This run uses the ASAP7 PDK with modified .lib files. The gates' delay, capacitance and power values were changed, so the results differ from those of the original ASAP7. The other PDK files (.lef, .gds, wire RC) are unchanged.

==> src/rtl/rr_grant_ctrl_pkg.sv <==
// Shared defaults and state encoding for the round-robin grant controller.
package arb_pkg;
    localparam int N_DEF        = 8;
    localparam int IDX_W_DEF    = 3;
    localparam int MAX_HOLD_DEF = 16;

    typedef enum logic {ST_IDLE, ST_GRANT} state_e;
endpackage

==> src/rtl/rr_grant_ctrl_if.sv <==
// Request/grant bundle between requesters (master) and the arbiter (slave).
interface rr_grant_ctrl_if #(
    parameter int N     = 8,
    parameter int IDX_W = 3
);
    logic [N-1:0]     req;
    logic             done;
    logic [N-1:0]     gnt;
    logic [IDX_W-1:0] gnt_idx;
    logic             gnt_vld;
    logic             err_timeout;

    modport master (output req, done, input gnt, gnt_idx, gnt_vld, err_timeout);
    modport slave  (input req, done, output gnt, gnt_idx, gnt_vld, err_timeout);
endinterface

==> src/rtl/rr_grant_ctrl_onehot_to_bin.sv <==
// One-hot to binary encoder; an all-zero input encodes to 0.
module onehot_to_bin #(
    parameter int N     = 8,
    parameter int IDX_W = 3
) (
    input  logic [N-1:0]     oh,
    output logic [IDX_W-1:0] idx
);
    // OR of the set positions: exact for one-hot, 0 for zero input
    always_comb begin
        idx = '0;
        for (int i = 0; i < N; i++)
            if (oh[i]) idx = idx | IDX_W'(i);
    end
endmodule

==> src/rtl/rr_grant_ctrl.sv <==
// Round-robin arbiter: rotating priority, registered one-hot grant held until
// done or the hold limit, with a one-cycle pulse on forced release.
module rr_grant_ctrl
    import arb_pkg::*;
#(
    parameter int N        = N_DEF,
    parameter int IDX_W    = IDX_W_DEF,
    parameter int MAX_HOLD = MAX_HOLD_DEF
) (
    input logic            clk,
    input logic            rst,
    rr_grant_ctrl_if.slave bus
);
    localparam int HC_W = (MAX_HOLD > 2) ? $clog2(MAX_HOLD) : 1;

    state_e           state;
    logic [N-1:0]     gnt_q;
    logic             vld_q;
    logic             err_q;
    logic [IDX_W-1:0] ptr;
    logic [IDX_W-1:0] idx;
    logic [IDX_W-1:0] nxt_ptr;
    logic [HC_W-1:0]  hold_cnt;
    logic [N-1:0]     pick_cur;
    logic [N-1:0]     pick_nxt;
    logic             at_limit;
    logic             release_g;

    // First set request scanning base, base+1, ... with wrap
    function automatic logic [N-1:0] pick(input logic [N-1:0] r, input logic [IDX_W-1:0] base);
        logic [N-1:0] oh;
        logic         found;
        int           j;
        oh    = '0;
        found = 1'b0;
        for (int i = 0; i < N; i++) begin
            j = (int'(base) + i) % N;
            if (!found && r[j]) begin
                oh[j] = 1'b1;
                found = 1'b1;
            end
        end
        return oh;
    endfunction

    onehot_to_bin #(.N(N), .IDX_W(IDX_W)) u_enc (.oh(gnt_q), .idx(idx));

    assign nxt_ptr   = (idx == IDX_W'(N - 1)) ? '0 : idx + 1'b1;
    assign pick_cur  = pick(bus.req, ptr);
    assign pick_nxt  = pick(bus.req, nxt_ptr);
    assign at_limit  = (MAX_HOLD != 0) && (hold_cnt == HC_W'(MAX_HOLD - 1));
    assign release_g = bus.done || at_limit;

    always_ff @(posedge clk) begin
        if (rst) begin
            state    <= ST_IDLE;
            gnt_q    <= '0;
            vld_q    <= 1'b0;
            err_q    <= 1'b0;
            ptr      <= '0;
            hold_cnt <= '0;
        end else begin
            err_q <= 1'b0;
            case (state)
                ST_IDLE: begin
                    if (|bus.req) begin
                        state    <= ST_GRANT;
                        gnt_q    <= pick_cur;
                        vld_q    <= 1'b1;
                        hold_cnt <= '0;
                    end
                end
                ST_GRANT: begin
                    if (release_g) begin
                        // done on the limit edge counts as a normal release
                        err_q    <= at_limit && !bus.done;
                        ptr      <= nxt_ptr;
                        hold_cnt <= '0;
                        if (|bus.req) begin
                            gnt_q <= pick_nxt;
                        end else begin
                            state <= ST_IDLE;
                            gnt_q <= '0;
                            vld_q <= 1'b0;
                        end
                    end else begin
                        hold_cnt <= hold_cnt + 1'b1;
                    end
                end
                default: begin
                    state <= ST_IDLE;
                    gnt_q <= '0;
                    vld_q <= 1'b0;
                end
            endcase
        end
    end

    assign bus.gnt         = gnt_q;
    assign bus.gnt_idx     = idx;
    assign bus.gnt_vld     = vld_q;
    assign bus.err_timeout = err_q;
endmodule

==> src/flat_wrapper.sv <==
// flat-port wrapper written by rule: the top's interface ports become plain ports
module rr_grant_ctrl_flat import arb_pkg::*;
#(
    parameter int N        = N_DEF,
    parameter int IDX_W    = IDX_W_DEF,
    parameter int MAX_HOLD = MAX_HOLD_DEF
)
  (clk, rst, bus_req, bus_done, bus_gnt, bus_gnt_idx, bus_gnt_vld, bus_err_timeout);
  rr_grant_ctrl_if #(.N(N), .IDX_W(IDX_W)) bus_i ();
  input logic clk;
  input logic rst;
  input wire logic [$bits(bus_i.req)-1:0] bus_req;
  input wire logic [$bits(bus_i.done)-1:0] bus_done;
  output wire logic [$bits(bus_i.gnt)-1:0] bus_gnt;
  output wire logic [$bits(bus_i.gnt_idx)-1:0] bus_gnt_idx;
  output wire logic [$bits(bus_i.gnt_vld)-1:0] bus_gnt_vld;
  output wire logic [$bits(bus_i.err_timeout)-1:0] bus_err_timeout;
  assign bus_i.req = bus_req;
  assign bus_i.done = bus_done;
  assign bus_gnt = bus_i.gnt;
  assign bus_gnt_idx = bus_i.gnt_idx;
  assign bus_gnt_vld = bus_i.gnt_vld;
  assign bus_err_timeout = bus_i.err_timeout;
  rr_grant_ctrl #(.N(N), .IDX_W(IDX_W), .MAX_HOLD(MAX_HOLD)) u_core (.clk(clk), .rst(rst), .bus(bus_i));
endmodule
==> config.mk <==
export PLATFORM = asap7
export DESIGN_NAME = rr_grant_ctrl_flat
export DESIGN_NICKNAME = d
export VERILOG_FILES = /design/src/rtl/rr_grant_ctrl_pkg.sv /design/src/rtl/rr_grant_ctrl_if.sv /design/src/rtl/rr_grant_ctrl_onehot_to_bin.sv /design/src/rtl/rr_grant_ctrl.sv /design/src/flat_wrapper.sv
export SDC_FILE = /design/constraint.sdc
export NUM_CORES = 1
export LEC_CHECK = 0
export ABC_AREA = 1
export BUFFER_PORTS_ARGS = -buffer_cell BUFx2_ASAP7_75t_R
export CORE_UTILIZATION = 60
export CORNER = TC
export DETAILED_ROUTE_END_ITERATION = 6
export GPL_ROUTABILITY_DRIVEN = 0
export GPL_TIMING_DRIVEN = 0
export PLACE_DENSITY = 0.87
export RECOVER_POWER = 100
export SLEW_MARGIN = 40
export SYNTH_ARGS = -nofsm -noshare
export SYNTH_HDL_FRONTEND = slang
export SYNTH_SLANG_ARGS = --single-unit
export TC_NLDM_LIB_FILES = /design/modified/asap7sc7p5t_AO_RVT_TT_nldm_211120.lib /design/modified/asap7sc7p5t_INVBUF_RVT_TT_nldm_220122.lib /design/modified/asap7sc7p5t_OA_RVT_TT_nldm_211120.lib /design/modified/asap7sc7p5t_SIMPLE_RVT_TT_nldm_211120.lib /design/modified/asap7sc7p5t_SEQ_RVT_TT_nldm_220123.lib
export TNS_END_PERCENT = 20
==> constraint.sdc <==
# times in ps, capacitances in fF
create_clock -name clk -period 448 [get_ports clk]
set_input_delay 44.8 -clock clk [delete_from_list [all_inputs] [get_ports clk]]
set_output_delay 44.8 -clock clk [all_outputs]
set_load 2 [all_outputs]
==> asap7_excerpts/config.mk <==
# Excerpt of asap7/config.mk
# A value set with ?= is a default, which the design's own settings replace.
export DONT_USE_CELLS          = *x1p*_ASAP7* *xp*_ASAP7*
export DONT_USE_CELLS          += SDF* ICG*
export PLACE_DENSITY ?= 0.60
export MIN_ROUTING_LAYER       ?= M2
export MIN_CLK_ROUTING_LAYER   ?= M4
export MAX_ROUTING_LAYER       ?= M7
==> asap7_excerpts/tech.lef <==
# Excerpt of asap7/lef/asap7_tech_1x_201209.lef
LAYER M1
  TYPE ROUTING ;
  DIRECTION VERTICAL ;
  PITCH 0.036 ;
  WIDTH 0.018 ;
END M1
LAYER M2
  TYPE ROUTING ;
  DIRECTION HORIZONTAL ;
  WIDTH 0.018 ;
  PITCH 0.045 0.036 ;
END M2
LAYER M3
  TYPE ROUTING ;
  DIRECTION VERTICAL ;
  PITCH 0.036 ;
  WIDTH 0.018 ;
END M3
LAYER M4
  TYPE ROUTING ;
  DIRECTION HORIZONTAL ;
  PITCH 0.048 ;
  WIDTH 0.024 ;
END M4
LAYER M5
  TYPE ROUTING ;
  DIRECTION VERTICAL ;
  PITCH 0.048 ;
  WIDTH 0.024 ;
END M5
LAYER M6
  TYPE ROUTING ;
  DIRECTION HORIZONTAL ;
  PITCH 0.064 ;
  WIDTH 0.032 ;
END M6
LAYER M7
  TYPE ROUTING ;
  DIRECTION VERTICAL ;
  PITCH 0.064 ;
  WIDTH 0.032 ;
  TYPE ROUTING ;
  DIRECTION VERTICAL ;
END M7
# Excerpt of asap7/lef/asap7sc7p5t_28_R_1x_220121a.lef
SITE asap7sc7p5t
  CLASS CORE ;
  SIZE 0.054 BY 0.270 ;
END asap7sc7p5t
==> asap7_excerpts/setRC.tcl <==
# Excerpt of asap7/setRC.tcl
# Resistance in kohm and capacitance in fF, per um of wire. Final timing uses extracted values instead.
set_layer_rc -layer M2 -resistance 4.62311E-02 -capacitance 1.84542E-01
set_layer_rc -layer M3 -resistance 3.63251E-02 -capacitance 1.53955E-01
set_layer_rc -layer M4 -resistance 2.03083E-02 -capacitance 1.89434E-01
set_layer_rc -layer M5 -resistance 1.93005E-02 -capacitance 1.71593E-01
set_layer_rc -layer M6 -resistance 1.18619E-02 -capacitance 1.76146E-01
set_layer_rc -layer M7 -resistance 1.25311E-02 -capacitance 1.47030E-01
set_wire_rc -signal -resistance 3.23151E-02 -capacitance 1.73323E-01
set_wire_rc -clock -resistance 5.13971E-02 -capacitance 1.44549E-01
==> asap7_excerpts/modified/cells.lib <==
/* modified .lib: these are not the original PDK's values */
/* Excerpt of the modified library that the flow read. Cells: for some kinds of gate, the type with
   the most total area after synthesis (run 1). It also covers part of the worst setup path after
   layout (run 1). Some of that path's arcs have their delay table, with only the index points near
   the path's slews and loads. Further tables are examples, with their first few index points only.
   All files have the units and conditions of the first. Other cells, attributes and tables are
   omitted. */
/* /design/modified/asap7sc7p5t_AO_RVT_TT_nldm_211120.lib (modified) */
library (asap7sc7p5t_AO_RVT_TT_nldm_211120) {
  delay_model : table_lookup;
  capacitive_load_unit (1,ff);
  leakage_power_unit : "1pW";
  time_unit : "1ps";
  voltage_unit : "1V";
  nom_voltage : 0.7;
  lu_table_template (delay_template_7x7_x1) {
    variable_1 : input_net_transition;
    variable_2 : total_output_net_capacitance;
  }
  cell (AO21x1_ASAP7_75t_R) {
    area : 0.08748;
    leakage_power () {
      value : 71.5865;
    }
    pin (Y) {
      direction : output;
      function : "(A1 * A2) + (B)";
      max_capacitance : 46.08;
      timing () {
        related_pin : "A1";
        timing_sense : positive_unate;
        timing_type : combinational;
        cell_rise (delay_template_7x7_x1) {
          index_1 ("5, 10, 20");
          index_2 ("0.72, 1.44");
          values ( \
            "21.3722, 25.567", \
            "22.7923, 26.9851", \
            "25.4009, 29.5981" \
          );
        }
      }
    }
    pin (A1) {
      direction : input;
      capacitance : 0.689471;
      rise_capacitance : 0.689471;
      fall_capacitance : 0.678874;
    }
    pin (A2) {
      direction : input;
      capacitance : 0.706825;
      rise_capacitance : 0.706825;
      fall_capacitance : 0.706316;
    }
    pin (B) {
      direction : input;
      capacitance : 0.707714;
      rise_capacitance : 0.699992;
      fall_capacitance : 0.707714;
    }
  }
}
/* /design/modified/asap7sc7p5t_INVBUF_RVT_TT_nldm_220122.lib (modified) */
library (asap7sc7p5t_INVBUF_RVT_TT_nldm_211120) {
  lu_table_template (delay_template_7x7_x1) {
    variable_1 : input_net_transition;
    variable_2 : total_output_net_capacitance;
  }
  cell (BUFx3_ASAP7_75t_R) {
    area : 0.08748;
    leakage_power () {
      value : 124.828;
    }
    pin (Y) {
      direction : output;
      function : "A";
      max_capacitance : 92.16;
    }
    pin (A) {
      direction : input;
      capacitance : 0.812171;
      rise_capacitance : 0.812171;
      fall_capacitance : 0.81214;
    }
  }
  cell (BUFx6f_ASAP7_75t_R) {
    area : 0.1458;
    pin (Y) {
      direction : output;
      function : "A";
      max_capacitance : 184.32;
      timing () {
        related_pin : "A";
        timing_sense : positive_unate;
        timing_type : combinational;
        cell_fall (delay_template_7x7_x1) {
          index_1 ("20, 40, 80");
          index_2 ("5.76, 11.52");
          values ( \
            "30.2878, 35.1482", \
            "38.187, 43.2163", \
            "49.1662, 54.4054" \
          );
        }
      }
    }
    pin (A) {
      direction : input;
      capacitance : 1.5517;
      rise_capacitance : 1.55018;
      fall_capacitance : 1.5517;
    }
  }
  cell (INVx1_ASAP7_75t_R) {
    area : 0.04374;
    leakage_power () {
      value : 27.6258;
    }
    pin (Y) {
      direction : output;
      function : "!A";
      max_capacitance : 46.08;
      timing () {
        related_pin : "A";
        timing_sense : negative_unate;
        timing_type : combinational;
        cell_rise (delay_template_7x7_x1) {
          index_1 ("20, 40, 80");
          index_2 ("1.44, 2.88, 5.76, 11.52");
          values ( \
            "11.2988, 15.6618, 24.0186, 40.7309", \
            "15.317, 20.8947, 29.5718, 46.2596", \
            "20.8112, 28.6681, 40.1965, 57.6854" \
          );
        }
      }
    }
    pin (A) {
      direction : input;
      capacitance : 0.632327;
      rise_capacitance : 0.632327;
      fall_capacitance : 0.63204;
    }
  }
}
/* /design/modified/asap7sc7p5t_OA_RVT_TT_nldm_211120.lib (modified) */
library (asap7sc7p5t_OA_RVT_TT_nldm_211120) {
  lu_table_template (delay_template_7x7_x1) {
    variable_1 : input_net_transition;
    variable_2 : total_output_net_capacitance;
  }
  cell (OAI21x1_ASAP7_75t_R) {
    area : 0.11664;
    leakage_power () {
      value : 100.861;
    }
    pin (Y) {
      direction : output;
      function : "(!A1 * !A2) + (!B)";
      max_capacitance : 46.08;
      timing () {
        related_pin : "A2";
        timing_sense : negative_unate;
        timing_type : combinational;
        cell_rise (delay_template_7x7_x1) {
          index_1 ("20, 40, 80");
          index_2 ("1.44, 2.88");
          values ( \
            "15.3157, 20.3419", \
            "19.0566, 24.8384", \
            "24.3418, 31.6156" \
          );
        }
      }
    }
    pin (A1) {
      direction : input;
      capacitance : 1.24589;
      rise_capacitance : 1.24589;
      fall_capacitance : 1.2287;
    }
    pin (A2) {
      direction : input;
      capacitance : 1.0668;
      rise_capacitance : 1.0668;
      fall_capacitance : 1.06671;
    }
    pin (B) {
      direction : input;
      capacitance : 1.40077;
      rise_capacitance : 1.39838;
      fall_capacitance : 1.40077;
    }
  }
}
/* /design/modified/asap7sc7p5t_SIMPLE_RVT_TT_nldm_211120.lib (modified) */
library (asap7sc7p5t_SIMPLE_RVT_TT_nldm_211120) {
  lu_table_template (delay_template_7x7_x1) {
    variable_1 : input_net_transition;
    variable_2 : total_output_net_capacitance;
  }
  power_lut_template (power_template_7x7_x1) {
    variable_1 : input_transition_time;
    variable_2 : total_output_net_capacitance;
  }
  cell (AND2x2_ASAP7_75t_R) {
    area : 0.08748;
    leakage_power () {
      value : 113.837;
    }
    pin (Y) {
      direction : output;
      function : "(A * B)";
      max_capacitance : 92.16;
      timing () {
        related_pin : "A";
        timing_sense : positive_unate;
        timing_type : combinational;
        cell_rise (delay_template_7x7_x1) {
          index_1 ("5, 10, 20");
          index_2 ("1.44, 2.88");
          values ( \
            "18.8367, 22.3102", \
            "20.0109, 23.4739", \
            "22.2488, 25.7058" \
          );
        }
      }
    }
    pin (A) {
      direction : input;
      capacitance : 0.633157;
      rise_capacitance : 0.633157;
      fall_capacitance : 0.615835;
    }
    pin (B) {
      direction : input;
      capacitance : 0.689482;
      rise_capacitance : 0.689093;
      fall_capacitance : 0.689482;
    }
  }
  cell (NAND2x1_ASAP7_75t_R) {
    area : 0.08748;
    leakage_power () {
      value : 52.9166;
    }
    pin (Y) {
      direction : output;
      function : "(!A) + (!B)";
      max_capacitance : 46.08;
      timing () {
        related_pin : "B";
        timing_sense : negative_unate;
        timing_type : combinational;
        cell_rise (delay_template_7x7_x1) {
          index_1 ("20, 40");
          index_2 ("1.44, 2.88, 5.76");
          values ( \
            "18.2901, 24.6901, 37.2239", \
            "24.5384, 32.576, 45.5797" \
          );
        }
      }
      internal_power () {
        related_pin : "B";
        rise_power (power_template_7x7_x1) {
          index_1 ("5, 10, 20");
          index_2 ("0.72, 1.44");
          values ( \
            "0.306354, 0.318541", \
            "0.294302, 0.30385", \
            "0.282379, 0.289644" \
          );
        }
      }
    }
    pin (A) {
      direction : input;
      capacitance : 0.910968;
      rise_capacitance : 0.910968;
      fall_capacitance : 0.877653;
    }
    pin (B) {
      direction : input;
      capacitance : 0.911105;
      rise_capacitance : 0.909736;
      fall_capacitance : 0.911105;
    }
  }
  cell (NOR3x1_ASAP7_75t_R) {
    area : 0.16038;
    leakage_power () {
      value : 87.128;
    }
    pin (Y) {
      direction : output;
      function : "(!A * !B * !C)";
      max_capacitance : 46.08;
      timing () {
        related_pin : "A";
        timing_sense : negative_unate;
        timing_type : combinational;
        cell_fall (delay_template_7x7_x1) {
          index_1 ("10, 20, 40");
          index_2 ("0.72, 1.44, 2.88, 5.76");
          values ( \
            "8.40024, 10.4377, 14.4749, 22.3371", \
            "10.7186, 13.2137, 17.3055, 25.0747", \
            "13.9558, 17.2549, 22.5604, 30.8007" \
          );
        }
      }
      internal_power () {
        related_pin : "C";
        rise_power (power_template_7x7_x1) {
          index_1 ("5, 10");
          index_2 ("0.72, 1.44");
          values ( \
            "0.894034, 0.895315", \
            "0.889515, 0.892617" \
          );
        }
      }
    }
    pin (A) {
      direction : input;
      capacitance : 1.30268;
      rise_capacitance : 1.30268;
      fall_capacitance : 1.29963;
    }
    pin (B) {
      direction : input;
      capacitance : 1.26543;
      rise_capacitance : 1.2147;
      fall_capacitance : 1.26543;
    }
    pin (C) {
      direction : input;
      capacitance : 1.22285;
      rise_capacitance : 1.16676;
      fall_capacitance : 1.22285;
    }
  }
  cell (NOR3x2_ASAP7_75t_R) {
    area : 0.2916;
    pin (Y) {
      direction : output;
      function : "(!A * !B * !C)";
      max_capacitance : 92.16;
      timing () {
        related_pin : "A";
        timing_sense : negative_unate;
        timing_type : combinational;
        cell_fall (delay_template_7x7_x1) {
          index_1 ("10, 20, 40");
          index_2 ("1.44, 2.88, 5.76");
          values ( \
            "8.58032, 10.6903, 14.8421", \
            "10.9617, 13.4736, 17.5232", \
            "14.179, 17.5279, 22.8991" \
          );
        }
      }
    }
    pin (A) {
      direction : input;
      capacitance : 2.63622;
      rise_capacitance : 2.63622;
      fall_capacitance : 2.62846;
    }
    pin (B) {
      direction : input;
      capacitance : 2.5781;
      rise_capacitance : 2.4772;
      fall_capacitance : 2.5781;
    }
    pin (C) {
      direction : input;
      capacitance : 2.37826;
      rise_capacitance : 2.2663;
      fall_capacitance : 2.37826;
    }
  }
  cell (OR3x1_ASAP7_75t_R) {
    area : 0.08748;
    leakage_power () {
      value : 83.9685;
    }
    pin (Y) {
      direction : output;
      function : "(A) + (B) + (C)";
      max_capacitance : 46.08;
      timing () {
        related_pin : "A";
        timing_sense : positive_unate;
        timing_type : combinational;
        cell_rise (delay_template_7x7_x1) {
          index_1 ("5, 10");
          index_2 ("0.72, 1.44, 2.88");
          values ( \
            "12.7725, 15.7104, 21.2935", \
            "14.3812, 17.3135, 22.9054" \
          );
        }
      }
    }
    pin (A) {
      direction : input;
      capacitance : 0.697981;
      rise_capacitance : 0.697981;
      fall_capacitance : 0.695506;
    }
    pin (B) {
      direction : input;
      capacitance : 0.652613;
      rise_capacitance : 0.639257;
      fall_capacitance : 0.652613;
    }
    pin (C) {
      direction : input;
      capacitance : 0.652951;
      rise_capacitance : 0.638348;
      fall_capacitance : 0.652951;
    }
  }
  cell (XOR2x2_ASAP7_75t_R) {
    area : 0.16038;
    leakage_power () {
      value : 189.043;
    }
    pin (Y) {
      direction : output;
      function : "(A * !B) + (!A * B)";
      max_capacitance : 92.16;
      timing () {
        related_pin : "A";
        timing_sense : positive_unate;
        timing_type : combinational;
        when : "!B";
        cell_rise (delay_template_7x7_x1) {
          index_1 ("5, 10");
          index_2 ("1.44, 2.88, 5.76");
          values ( \
            "30.2365, 35.3645, 44.153", \
            "31.8199, 36.9444, 45.7327" \
          );
        }
      }
    }
    pin (A) {
      direction : input;
      capacitance : 0.810337;
      rise_capacitance : 0.738449;
      fall_capacitance : 0.810337;
    }
    pin (B) {
      direction : input;
      capacitance : 0.855387;
      rise_capacitance : 0.855387;
      fall_capacitance : 0.848617;
    }
  }
}
/* /design/modified/asap7sc7p5t_SEQ_RVT_TT_nldm_220123.lib (modified) */
library (asap7sc7p5t_SEQ_RVT_TT_nldm_220123) {
  lu_table_template (delay_template_7x7) {
    variable_1 : input_net_transition;
    variable_2 : total_output_net_capacitance;
  }
  power_lut_template (passive_power_template_7x1) {
    variable_1 : input_transition_time;
  }
  cell (DFFHQNx1_ASAP7_75t_R) {
    area : 0.2916;
    leakage_power () {
      value : 133.247;
    }
    pin (QN) {
      direction : output;
      function : "IQN";
      max_capacitance : 46.08;
      timing () {
        related_pin : "CLK";
        timing_sense : non_unate;
        timing_type : rising_edge;
        cell_fall (delay_template_7x7) {
          index_1 ("40, 80");
          index_2 ("2.88, 5.76");
          values ( \
            "54.9699, 64.7911", \
            "61.0853, 70.9125" \
          );
        }
      }
    }
    pin (CLK) {
      direction : input;
      capacitance : 0.545946;
      rise_capacitance : 0.545637;
      fall_capacitance : 0.545946;
      internal_power () {
        when : "(!D * !QN)";
        fall_power (passive_power_template_7x1) {
          index_1 ("5, 10");
          values ( \
            "0.998476, 0.992505" \
          );
        }
      }
    }
    pin (D) {
      direction : input;
      capacitance : 0.642645;
      rise_capacitance : 0.642645;
      fall_capacitance : 0.639062;
    }
    ff (IQN,IQNN) {
      clocked_on : "CLK";
      next_state : "!D";
    }
  }
}
# results with the modified .lib
======== Cells and area after synthesis (run 1), for the excerpt's cell types ========
instances and area
  cell              count  total area (um2)
  NOR3x1            104    16.680
  NAND2x1           83     7.261
  DFFHQNx1          18     5.249
  OAI21x1           39     4.549
  INVx1             87     3.805
  AND2x2            27     2.362
  OR3x1             7      0.612
  AO21x1            6      0.525
  BUFx3             4      0.350
  XOR2x2            2      0.321
  BUFx6f            2      0.292
  NOR3x2            1      0.292
  other types (14)  207    19.683
  all cells         587    61.980

======== Worst setup path after layout (run 1), arc by arc ========
Loads are pin plus wire capacitance. Wire resistance can move a delay away from a plain table lookup.
start of the path
  kind .................................... register to register
  clock arrival at the launching flip-flop .. 63.7 ps
arcs
  cell      arc        edge in and out  input wire delay (ps)  slew at the input (ps)  load (fF)  arc delay (ps)
  DFFHQNx1  CLK -> QN  rise -> fall     0.0                    45.0                    3.91       59.1
  NAND2x1   B -> Y     fall -> rise     0.3                    34.0                    2.45       27.8
  NOR2x2    A -> Y     rise -> fall     0.5                    33.5                    6.16       21.0
  BUFx6f    A -> Y     fall -> fall     1.7                    26.4                    6.13       33.0
  NOR3x1    A -> Y     fall -> rise     0.3                    15.8                    4.86       23.4
  NOR2x1    A -> Y     rise -> fall     0.2                    43.5                    4.98       29.4
  INVx1     A -> Y     fall -> rise     0.6                    37.3                    3.79       22.8
  NOR3x1    A -> Y     rise -> fall     0.3                    30.5                    2.92       19.9
  OAI21x1   A2 -> Y    fall -> rise     0.6                    26.1                    1.61       17.1
  BUFx6f    A -> Y     rise -> rise     0.1                    22.4                    11.37      34.1
  NOR3x2    A -> Y     rise -> fall     1.0                    28.3                    4.81       18.0
  NAND3x2   A -> Y     fall -> rise     0.4                    26.2                    10.24      37.9
  BUFx6f    A -> Y     rise -> rise     2.8                    66.3                    7.41       42.3
  NOR3x1    A -> Y     rise -> fall     0.8                    22.1                    1.35       13.3
  NOR3x1    B -> Y     fall -> rise     0.1                    27.7                    1.49       16.3
  OAI21x1   A2 -> Y    rise -> fall     0.3                    18.7                    0.74       9.7
end of the path
  arrival ................................. 498.8 ps
  required time ........................... 512.7 ps
  path slack .............................. 13.9 ps

# results with the modified .lib
==> metrics, run 1 <==
largest net degree at the start of global routing=11; Max VDD drop=0.00573 V; worst path required time=513 ps; cells after synthesis=587; Detailed Place HPWL=1020 µm; # DRC=0; IO buf count=23; vias per std cell=6.88; total grt overflow=0; Worst Reg2Reg Path Length in Cells=15; placed cells=684; most frequent cells in the layout=NOR2x1 (135), NOR3x1 (103), INVx1 (87); CTS tree=built; final setup vio count=0; ys flop type=DFFHQNx1; FP Rows=37; Hold Crit Class=in2reg; worst clock skew=4.81 ps; via count=4852; GRT Total Usage=10.2%; first-pass GRT wire length=2040 µm; share of layout cells above drive strength 1=21.9%; pwr dens=11700 nW/µm²; clock sink count=18; Clock transition at path regs=45 ps; Final Max Slew Viols=0; XOR/XNOR share of the synthesized area=0.518%; max_cap viols=0; Post-DRT Antenna Nets=0; WL/cell=1.79 µm; status=finished clean; Die Span X=12.2 µm; RSZ-0062 raised after global routing=false; I/O pin cnt=24; Slew headroom=67.1%; post-synthesis compound-gate area fraction=14.4%; CORE AREA=101 µm²; register bit total from synthesis=18; placed inst area=65.8 µm²; htree depth=1; ys async rst share=0%; Ys Warns=1; first drt pass iteration count=3; Die Y-Extent=12.2 µm; total power=0.799 mW; Critical Path Source Type=flip-flop; Syn-to-layout area delta=10.3%; Adder-Cell Fraction of Synth Area=0%; Period minus WS final=434 ps; type of the worst setup path=reg2reg; Netlist Area Pre-Place=62.0 µm²; post-synthesis simple-gate area fraction=67.9%; Layout Cells excl Fill=705; Worst Path Arrival=499 ps; post-layout net count=643; drt total wl=1260 µm; Fin. Hold Viols=0; largest family of logic cells by synthesized area=simple AND/OR/NAND/NOR gates; # fillers=477; syn avg cell area=0.106 µm²; Root Buffer=BUFx2; Initial Utilization=61.4%; Worst-Skew Late Latency=64 ps; CP max FO=7; vias in the first global route=4556; Max Freq=2.30 GHz; period utilization=96.9%; syn_nets=598; Pleak=34.5 nW; antenna diode instance count=0; commonest non-fill, non-tap cell in the layout=NOR2x1; Critical Path Sink Type=flip-flop; Distinct cells, synth=26; Max clock buf depth=2; drt first-iter violations=100; Least-Margin Pin Slew=105 ps; Final Cell Area=68.3 µm²; clock buffer count from CTS=3; sequential element share of the synthesized area=8.47%; Die ar.=148 µm²; hold path depth=3
flip-flops by register name (all words and copies together), names as in the netlist:
signal                  cells
u_core.bus.err_timeout      1
u_core.bus.gnt              8
u_core.bus.gnt_vld          1
u_core.hold_cnt             4
u_core.ptr                  3
u_core.state                1
path summary, 6_finish.rpt:
check / startpoint / end / slack [ps]
worst max-delay path: u_core.bus.gnt[3] / u_core.bus.gnt[2] / 14
worst min-delay path: bus_done / u_core.bus.err_timeout / 12
worst max register to register: u_core.bus.gnt[3] / u_core.bus.gnt[2] / 14
worst min register to register: u_core.hold_cnt[0] / u_core.hold_cnt[0] / 55
critical path, cell delays in order, from the launching register on:
cell      delay [ps]
DFFHQNx1          59
NAND2x1           28
NOR2x2            21
BUFx6f            33
NOR3x1            23
NOR2x1            29
INVx1             23
NOR3x1            20
OAI21x1           17
BUFx6f            34
NOR3x2            18
NAND3x2           38
BUFx6f            42
NOR3x1            13
NOR3x1            16
OAI21x1           10
routing by layer:
layer | wire length, µm | global-route usage, %
M5 | 16 | 1.00
M7 | 0 | 0
M6 | 0 | 0
M4 | 108 | 1.69
M2 | 476 | 24.0
M3 | 660 | 22.0
logic make-up (layout without fill, tap and decap cells):
family	Yosys count	count (layout)
and+or+nand+nor	383	383
buffers and inverters	102	146
AOI/OAI and AO/OA	82	82
DFF	18	18
xor gates and xnor gates	2	2
power breakdown:
group,switching (mW),internal [mW]
sequential,0.00417,0.0939
clock,0.0170,0.0202
combinational,0.404,0.259
synthesized netlist by cell type (all sizes together), types with 4 or more instances:
cell type | instances | share of area, %
NOR2 | 142 | 20
NOR3 | 105 | 27
INV | 89 | 6.3
NAND2 | 86 | 12
OAI21 | 39 | 7.3
OA21 | 32 | 5.3
AND2 | 27 | 3.8
DFFHQN | 18 | 8.5
BUF | 13 | 2.3
AND3 | 11 | 1.6
OR3 | 7 | 0.99
AO21 | 6 | 0.85
OA211 | 4 | 0.75
metrics by stage:
step / hold WS, ps / utilization (%) / TNS [ps] / setup WS (ps)
3_5_place_dp: 56.6 / 65.2 / -4.30 / -1.30
5_1_grt: 8.51 / 67.7 / 0 / 0.237
3_3_place_gp: 56.2 / 65.2 / 0 / 7.21
2_1_floorplan: 55.1 / - / 0 / 35.4
4_1_cts: 9.76 / 66.1 / 0 / 0.661
6_report: 11.5 / 67.7 / 0 / 13.9
layout make-up:
class                      instances  area, µm²  area share [%]
buffer                            13       1.49            2.18
clock buffer                       4      0.394           0.576
inverter                          89       3.92            5.74
multi-input combinational        467       51.7            75.7
sequential                        18       5.25            7.68
tap                               74       2.16            3.16
timing repair buffer              40       3.38            4.95
what timing repair did:
action	CTS	global route
gates cloned	0	2
setup buffers	4	11
gates resized for setup	1	10
hold buffers	0	0
setup endpoints to repair	7	8
pin swaps	2	3
Note: power is estimated with default switching activity, not from simulation.
==> inputs of run 2 (changes only) <==
- BUFFER_PORTS_ARGS: -buffer_cell BUFx2_ASAP7_75t_R -> -buffer_cell BUFx4_ASAP7_75t_R
# results with the modified .lib
==> run 2 against run 1 <==
Register-to-register slack hardly changed. Final cell count fell by 0.57%. Sequential power is 0.6% higher. Clock power rose by 1%. Total power shrank 0.35%. Sequential cell count unchanged. Largest cell class unchanged. Largest power group unchanged. Highest routed layer unchanged.
==> metrics, run 2 (synthesized netlist as in run 1, its figures left out) <==
status=finished clean; Comb pwr share=82.9% (-0.2 points); pwr dens=11600 nW/µm² (-0.80%); CTS tree=built; worst path required time=501 ps (-12 ps); clock buffer count from CTS=3 (unchanged); Root Buffer=BUFx2; I/O pin cnt=24 (unchanged); Critical Path Sink Type=flip-flop; Seq pwr share=12.4% (about the same); Die Y-Extent=12.2 µm (unchanged); family with the most delay on the worst path=simple AND/OR/NAND/NOR gates; Die ar.=148 µm² (unchanged); Hold Crit Class=in2reg; Worst-Skew Late Latency=64 ps (about the same); most frequent cells in the layout=NOR2x1 (136), NOR3x1 (103), INVx1 (85); cells along the critical path=NAND2x2 > NOR2x2 > BUFx6f > NOR2x2 > NOR3x1 > NOR3x1 > NOR2x2 > OAI21x1 > BUFx6f > NOR3x2 > NAND2x1 > NOR2x2 > NAND2x1 > NAND2x1 > NOR3x1 > OAI21x1; first-pass GRT wire length=2000 µm (-1.8%); worst clock skew=5.27 ps (+0.462 ps); Worst path most repeated cell=NOR2x2; via count=4711 (-2.9%); Slew headroom=66.3% (-0.77 points); biggest cell delay along the critical path=56 ps (-3 ps); Worst Path Arrival=488 ps (-10 ps); total grt overflow=0 (unchanged); commonest non-fill, non-tap cell in the layout=NOR2x1; final hold slack=17.3 ps (+5.76 ps); htree depth=1 (unchanged); drt first-iter violations=57 (-43%); Fin. Hold Viols=0 (unchanged); CORE AREA=101 µm² (unchanged); Critical Path Source Type=flip-flop; FP Rows=37 (unchanged); GRT Total Usage=9.98% (-0.17 points); share of layout cells above drive strength 1=21.5% (-0.34 points); vias in the first global route=4390 (-3.6%); IO buf count=23 (unchanged); Period minus WS final=436 ps (+1.42 ps); Least-Margin Pin Slew=108 ps (+2.45 ps); Final Max Slew Viols=0 (unchanged); Post-DRT Antenna Nets=0 (unchanged); # fillers=507 (+6.3%); max reg flops=8 (unchanged); antenna diode instance count=0 (unchanged); final setup vio count=0 (unchanged); first drt pass iteration count=4 (+1); switching part of the total=53.2% (-0.077 points); CP max FO=10 (+3); post-layout net count=639 (-0.62%); total power=0.796 mW (-0.35%); type of the worst setup path=reg2reg; Pleak=34.8 nW (+0.98%); Max Freq=2.30 GHz (-0.33%); largest net degree at the start of global routing=11 (unchanged); clock sink count=18 (unchanged); Max clock buf depth=2 (unchanged); worst-path cell with the longest stage delay=DFFHQNx1; drt total wl=1240 µm (-1.6%); sw power=0.423 mW (-0.50%); max_cap viols=0 (unchanged); Syn-to-layout area delta=10.7%; vias per std cell=6.72 (-2.4%); period utilization=97.2% (+0.32 points); P_int=0.373 mW (-0.19%); WP buf/inv=2 (-2); Initial Utilization=61.4% (unchanged); # DRC=0 (unchanged); Die Span X=12.2 µm (unchanged); CTS Hold Bufs=0 (unchanged); clock share of power=4.7% (about the same); WL/cell=1.77 µm (-1.0%); Clock transition at path regs=47 ps (+2 ps); Max VDD drop=0.00677 V (+18%); Detailed Place HPWL=992 µm (-2.3%)
run 2: cell count changes in the layout (fill, tap and decap cells not counted):
cell,delta
NOR2x1,+1
NOR2x2,-1
BUFx4,+23
INVx1,-2
BUFx3,-3
INVx2,+2
BUFx2,-24
run 2: per-layer routing:
layer / vias to the layer above / global-route usage (%) / wire length (µm)
M1: 1954 / - / -
M4: 28 / 1.48 / 102
M5: 0 / 0.584 / 14
M3: 251 / 21.2 / 641
M2: 2478 / 24.6 / 483
M7: - / 0 / 0
M6: 0 / 0 / 0
run 2: through the flow:
step / util, % / cells / area, µm² / setup TNS (ps) / setup WS, ps
after floorplan: - / 587 / 62.0 / 0 / 35.4
after global placement: 65.9 / 684 / 66.5 / 0 / 6.03
after detailed placement: 65.9 / 684 / 66.5 / 0 / 0.552
after CTS: 66.6 / 691 / 67.2 / 0 / 1.82
after global routing: 68.0 / 701 / 68.6 / -4.01 / -2.21
final: 68.0 / 701 / 68.6 / 0 / 12.5
run 2: worst paths after layout:
path | cells after the start | endpoint | from | slack, ps
worst min register to register | 1 | u_core.hold_cnt[0] | u_core.hold_cnt[0] | 55
worst max-delay path | 16 | u_core.bus.gnt[6] | u_core.bus.gnt[5] | 12
worst max register to register | 16 | u_core.bus.gnt[6] | u_core.bus.gnt[5] | 12
worst min-delay path | 3 | u_core.bus.err_timeout | bus_done | 17
run 2: power by group through the flow:
stage          Combinational, mW  Clock (mW)  Sequential (mW)
4_1_cts                    0.610      0.0372           0.0980
5_1_grt                    0.684      0.0388           0.0991
3_5_place_dp               0.597           0            0.102
3_3_place_gp               0.589           0            0.102
2_1_floorplan              0.533           0            0.101
6_report                   0.659      0.0376           0.0987
run 2: repair_timing:
action                                  in CTS  in global routing
resized for setup                            0                  9
endpoints found under the setup margin       8                  8
setup buffers                                3                 10
gates cloned                                 0                  1
pin swaps                                    2                  4
run 2: area by class of cell:
cell class | count | area (µm²) | share of cell area [%]
sequential | 18 | 5.25 | 7.65
clock buffer | 4 | 0.394 | 0.573
buffer | 12 | 1.47 | 2.15
tap | 74 | 2.16 | 3.14
inverter | 89 | 3.95 | 5.76
timing repair buffer | 37 | 3.73 | 5.44
multi-input combinational | 467 | 51.7 | 75.3
run 2: worst min-delay path, cell delays in order:
cell and delay [ps]:
BUFx4 25, INVx1 11, AND4x1 18
==> inputs of run 3 (changes only) <==
- PLACE_DENSITY: 0.87 -> 0.89
# results with the modified .lib
==> run 3 against run 2 <==
Cell area is 0.17% lower. Setup slack better by 1.6 ps. Sequential power about the same. Combinational power grew 0.8%. Non-clock buffer count down 3. First-iteration DRC count grew 8.8%. Clock-buffer cell count stayed put. Register-to-register slack better by 2 ps. Critical path depth rose by 2. Critical path type unchanged. Largest cell class unchanged. Highest routed layer unchanged.
==> metrics, run 3 (synthesized netlist as in run 1, its figures left out) <==
WL/cell=1.81 µm (+2.0%); CTS tree=built; final setup vio count=0 (unchanged); CORE AREA=101 µm² (unchanged); clock sink count=18 (unchanged); type of the worst setup path=reg2reg; FP Rows=37 (unchanged); most frequent cells in the layout=NOR2x1 (136), NOR3x1 (102), INVx1 (86); Die ar.=148 µm² (unchanged); IO buf count=23 (unchanged); drt first-iter violations=62 (+8.8%); Least-Margin Pin Slew=104 ps (-3.53 ps); drt total wl=1260 µm (+1.5%); Die Y-Extent=12.2 µm (unchanged); Post-DRT Antenna Nets=0 (unchanged); clock buffer count from CTS=3 (unchanged); placed cells=684 (unchanged); period utilization=96.9% (-0.35 points); status=finished clean; Max Freq=2.30 GHz (+0.36%); RSZ-0062 raised after global routing=false; final hold slack=17.9 ps (+0.565 ps); worst clock skew=5.58 ps (+0.309 ps); Fin. Hold Viols=0 (unchanged); max reg flops=8 (unchanged); htree depth=1 (unchanged); Critical Path Sink Type=flip-flop; Pleak=34.7 nW (-0.31%); worst path required time=500 ps (about the same); largest net degree at the start of global routing=11 (unchanged); vias per std cell=6.80 (+1.2%); Initial Utilization=61.4% (unchanged); Period minus WS final=434 ps (-1.56 ps); share of layout cells above drive strength 1=21.3% (-0.22 points); first-pass GRT wire length=2020 µm (+0.85%); I/O pin cnt=24 (unchanged); placed inst area=66.5 µm² (unchanged); Worst-Skew Late Latency=64 ps (about the same); GRT Total Usage=10.1% (+0.14 points); Slew headroom=67.4% (+1.1 points); CP max FO=8 (-2); commonest non-fill, non-tap cell in the layout=NOR2x1; vias in the first global route=4469 (+1.8%); Syn-to-layout area delta=10.6%; post-layout net count=636 (-0.47%); end-of-flow core utilization=67.9% (-0.12 points); Max clock buf depth=2 (unchanged); Clock transition at path regs=44 ps (-2 ps); Final Max Slew Viols=0 (unchanged); total grt overflow=0 (unchanged); total power=0.800 mW (+0.55%); worst setup margin=14.0 ps (+1.56 ps); Max VDD drop=0.00551 V (-19%); Layout Cells excl Fill=698 (-0.43%); max_cap viols=0 (unchanged); Hold Crit Class=in2reg; via count=4748 (+0.79%); antenna diode instance count=0 (unchanged); pwr dens=11700 nW/µm² (+0.72%); # DRC=0 (unchanged); total negative setup slack=0 ps (unchanged); Die Span X=12.2 µm (unchanged); first drt pass iteration count=3 (-1); Worst Path Arrival=486 ps (-2 ps); Critical Path Source Type=flip-flop; Final Cell Area=68.5 µm² (-0.17%); Detailed Place HPWL=1030 µm (+3.9%); pre-CTS WS=-4.06 ps (-4.62 ps); Root Buffer=BUFx2
## run 3: cell types whose count changed in the layout (fill, tap and decap cells not counted), sizes merged
cell / before / now
BUF: 53 / 50
## run 3: metal layers
metal	GRT usage, %	routed length [µm]	part of all wire [%]	vias up
M1	-	-	-	1947
M2	23.3	472	37	2511
M3	23.0	674	53	277
M4	1.48	107	8.5	13
M5	0.528	7	0.56	0
M6	0	0	0	0
M7	0	0	0	-
## run 3: critical path: stages, from the launching register on
cell and delay, ps:
DFFHQNx1 59, NAND2x1 21, NOR2x1 24, BUFx6f 38, NOR2x1 21, NOR2x1 13, NOR2x1 22, INVx1 21
NOR3x1 20, OAI21x1 15, BUFx6f 36, BUFx3 32, NOR3x1 12, NOR2x1 13, NAND2x1 15, NOR2x1 11
NAND2x1 16, NOR3x1 14, OAI21x1 12
## run 3: report_power, final
| group | switching (mW) | internal [mW] |
|---|---|---|
| registers | 0.00477 | 0.0939 |
| logic | 0.405 | 0.259 |
| clock network | 0.0169 | 0.0202 |
| total | 0.427 | 0.373 |
## run 3: area by class of cell
cell class	instances	area [µm²]
multi-input combinational	467	51.8
fill	479	32.4
sequential	18	5.25
inverter	89	3.94
timing repair buffer	35	3.57
tap	74	2.16
buffer	11	1.39
clock buffer	4	0.394
## run 3: repair_timing
| action | in CTS | in global routing |
|---|---|---|
| gates cloned | 0 | 0 |
| hold buffers | 0 | 0 |
| endpoints found under the setup margin | 8 | 8 |
| pin swaps | 3 | 2 |
| resized for setup | 1 | 11 |
| setup buffers | 3 | 9 |
## run 3: worst paths after layout
kind | startpoint | to | slack, ps | cells past startpoint
setup / recovery | u_core.bus.gnt[3] | u_core.bus.gnt[0] | 14 | 18
hold / removal | bus_done | u_core.bus.err_timeout | 18 | 3
setup reg to reg | u_core.bus.gnt[3] | u_core.bus.gnt[0] | 14 | 18
hold reg to reg | u_core.hold_cnt[0] | u_core.hold_cnt[0] | 55 | 1
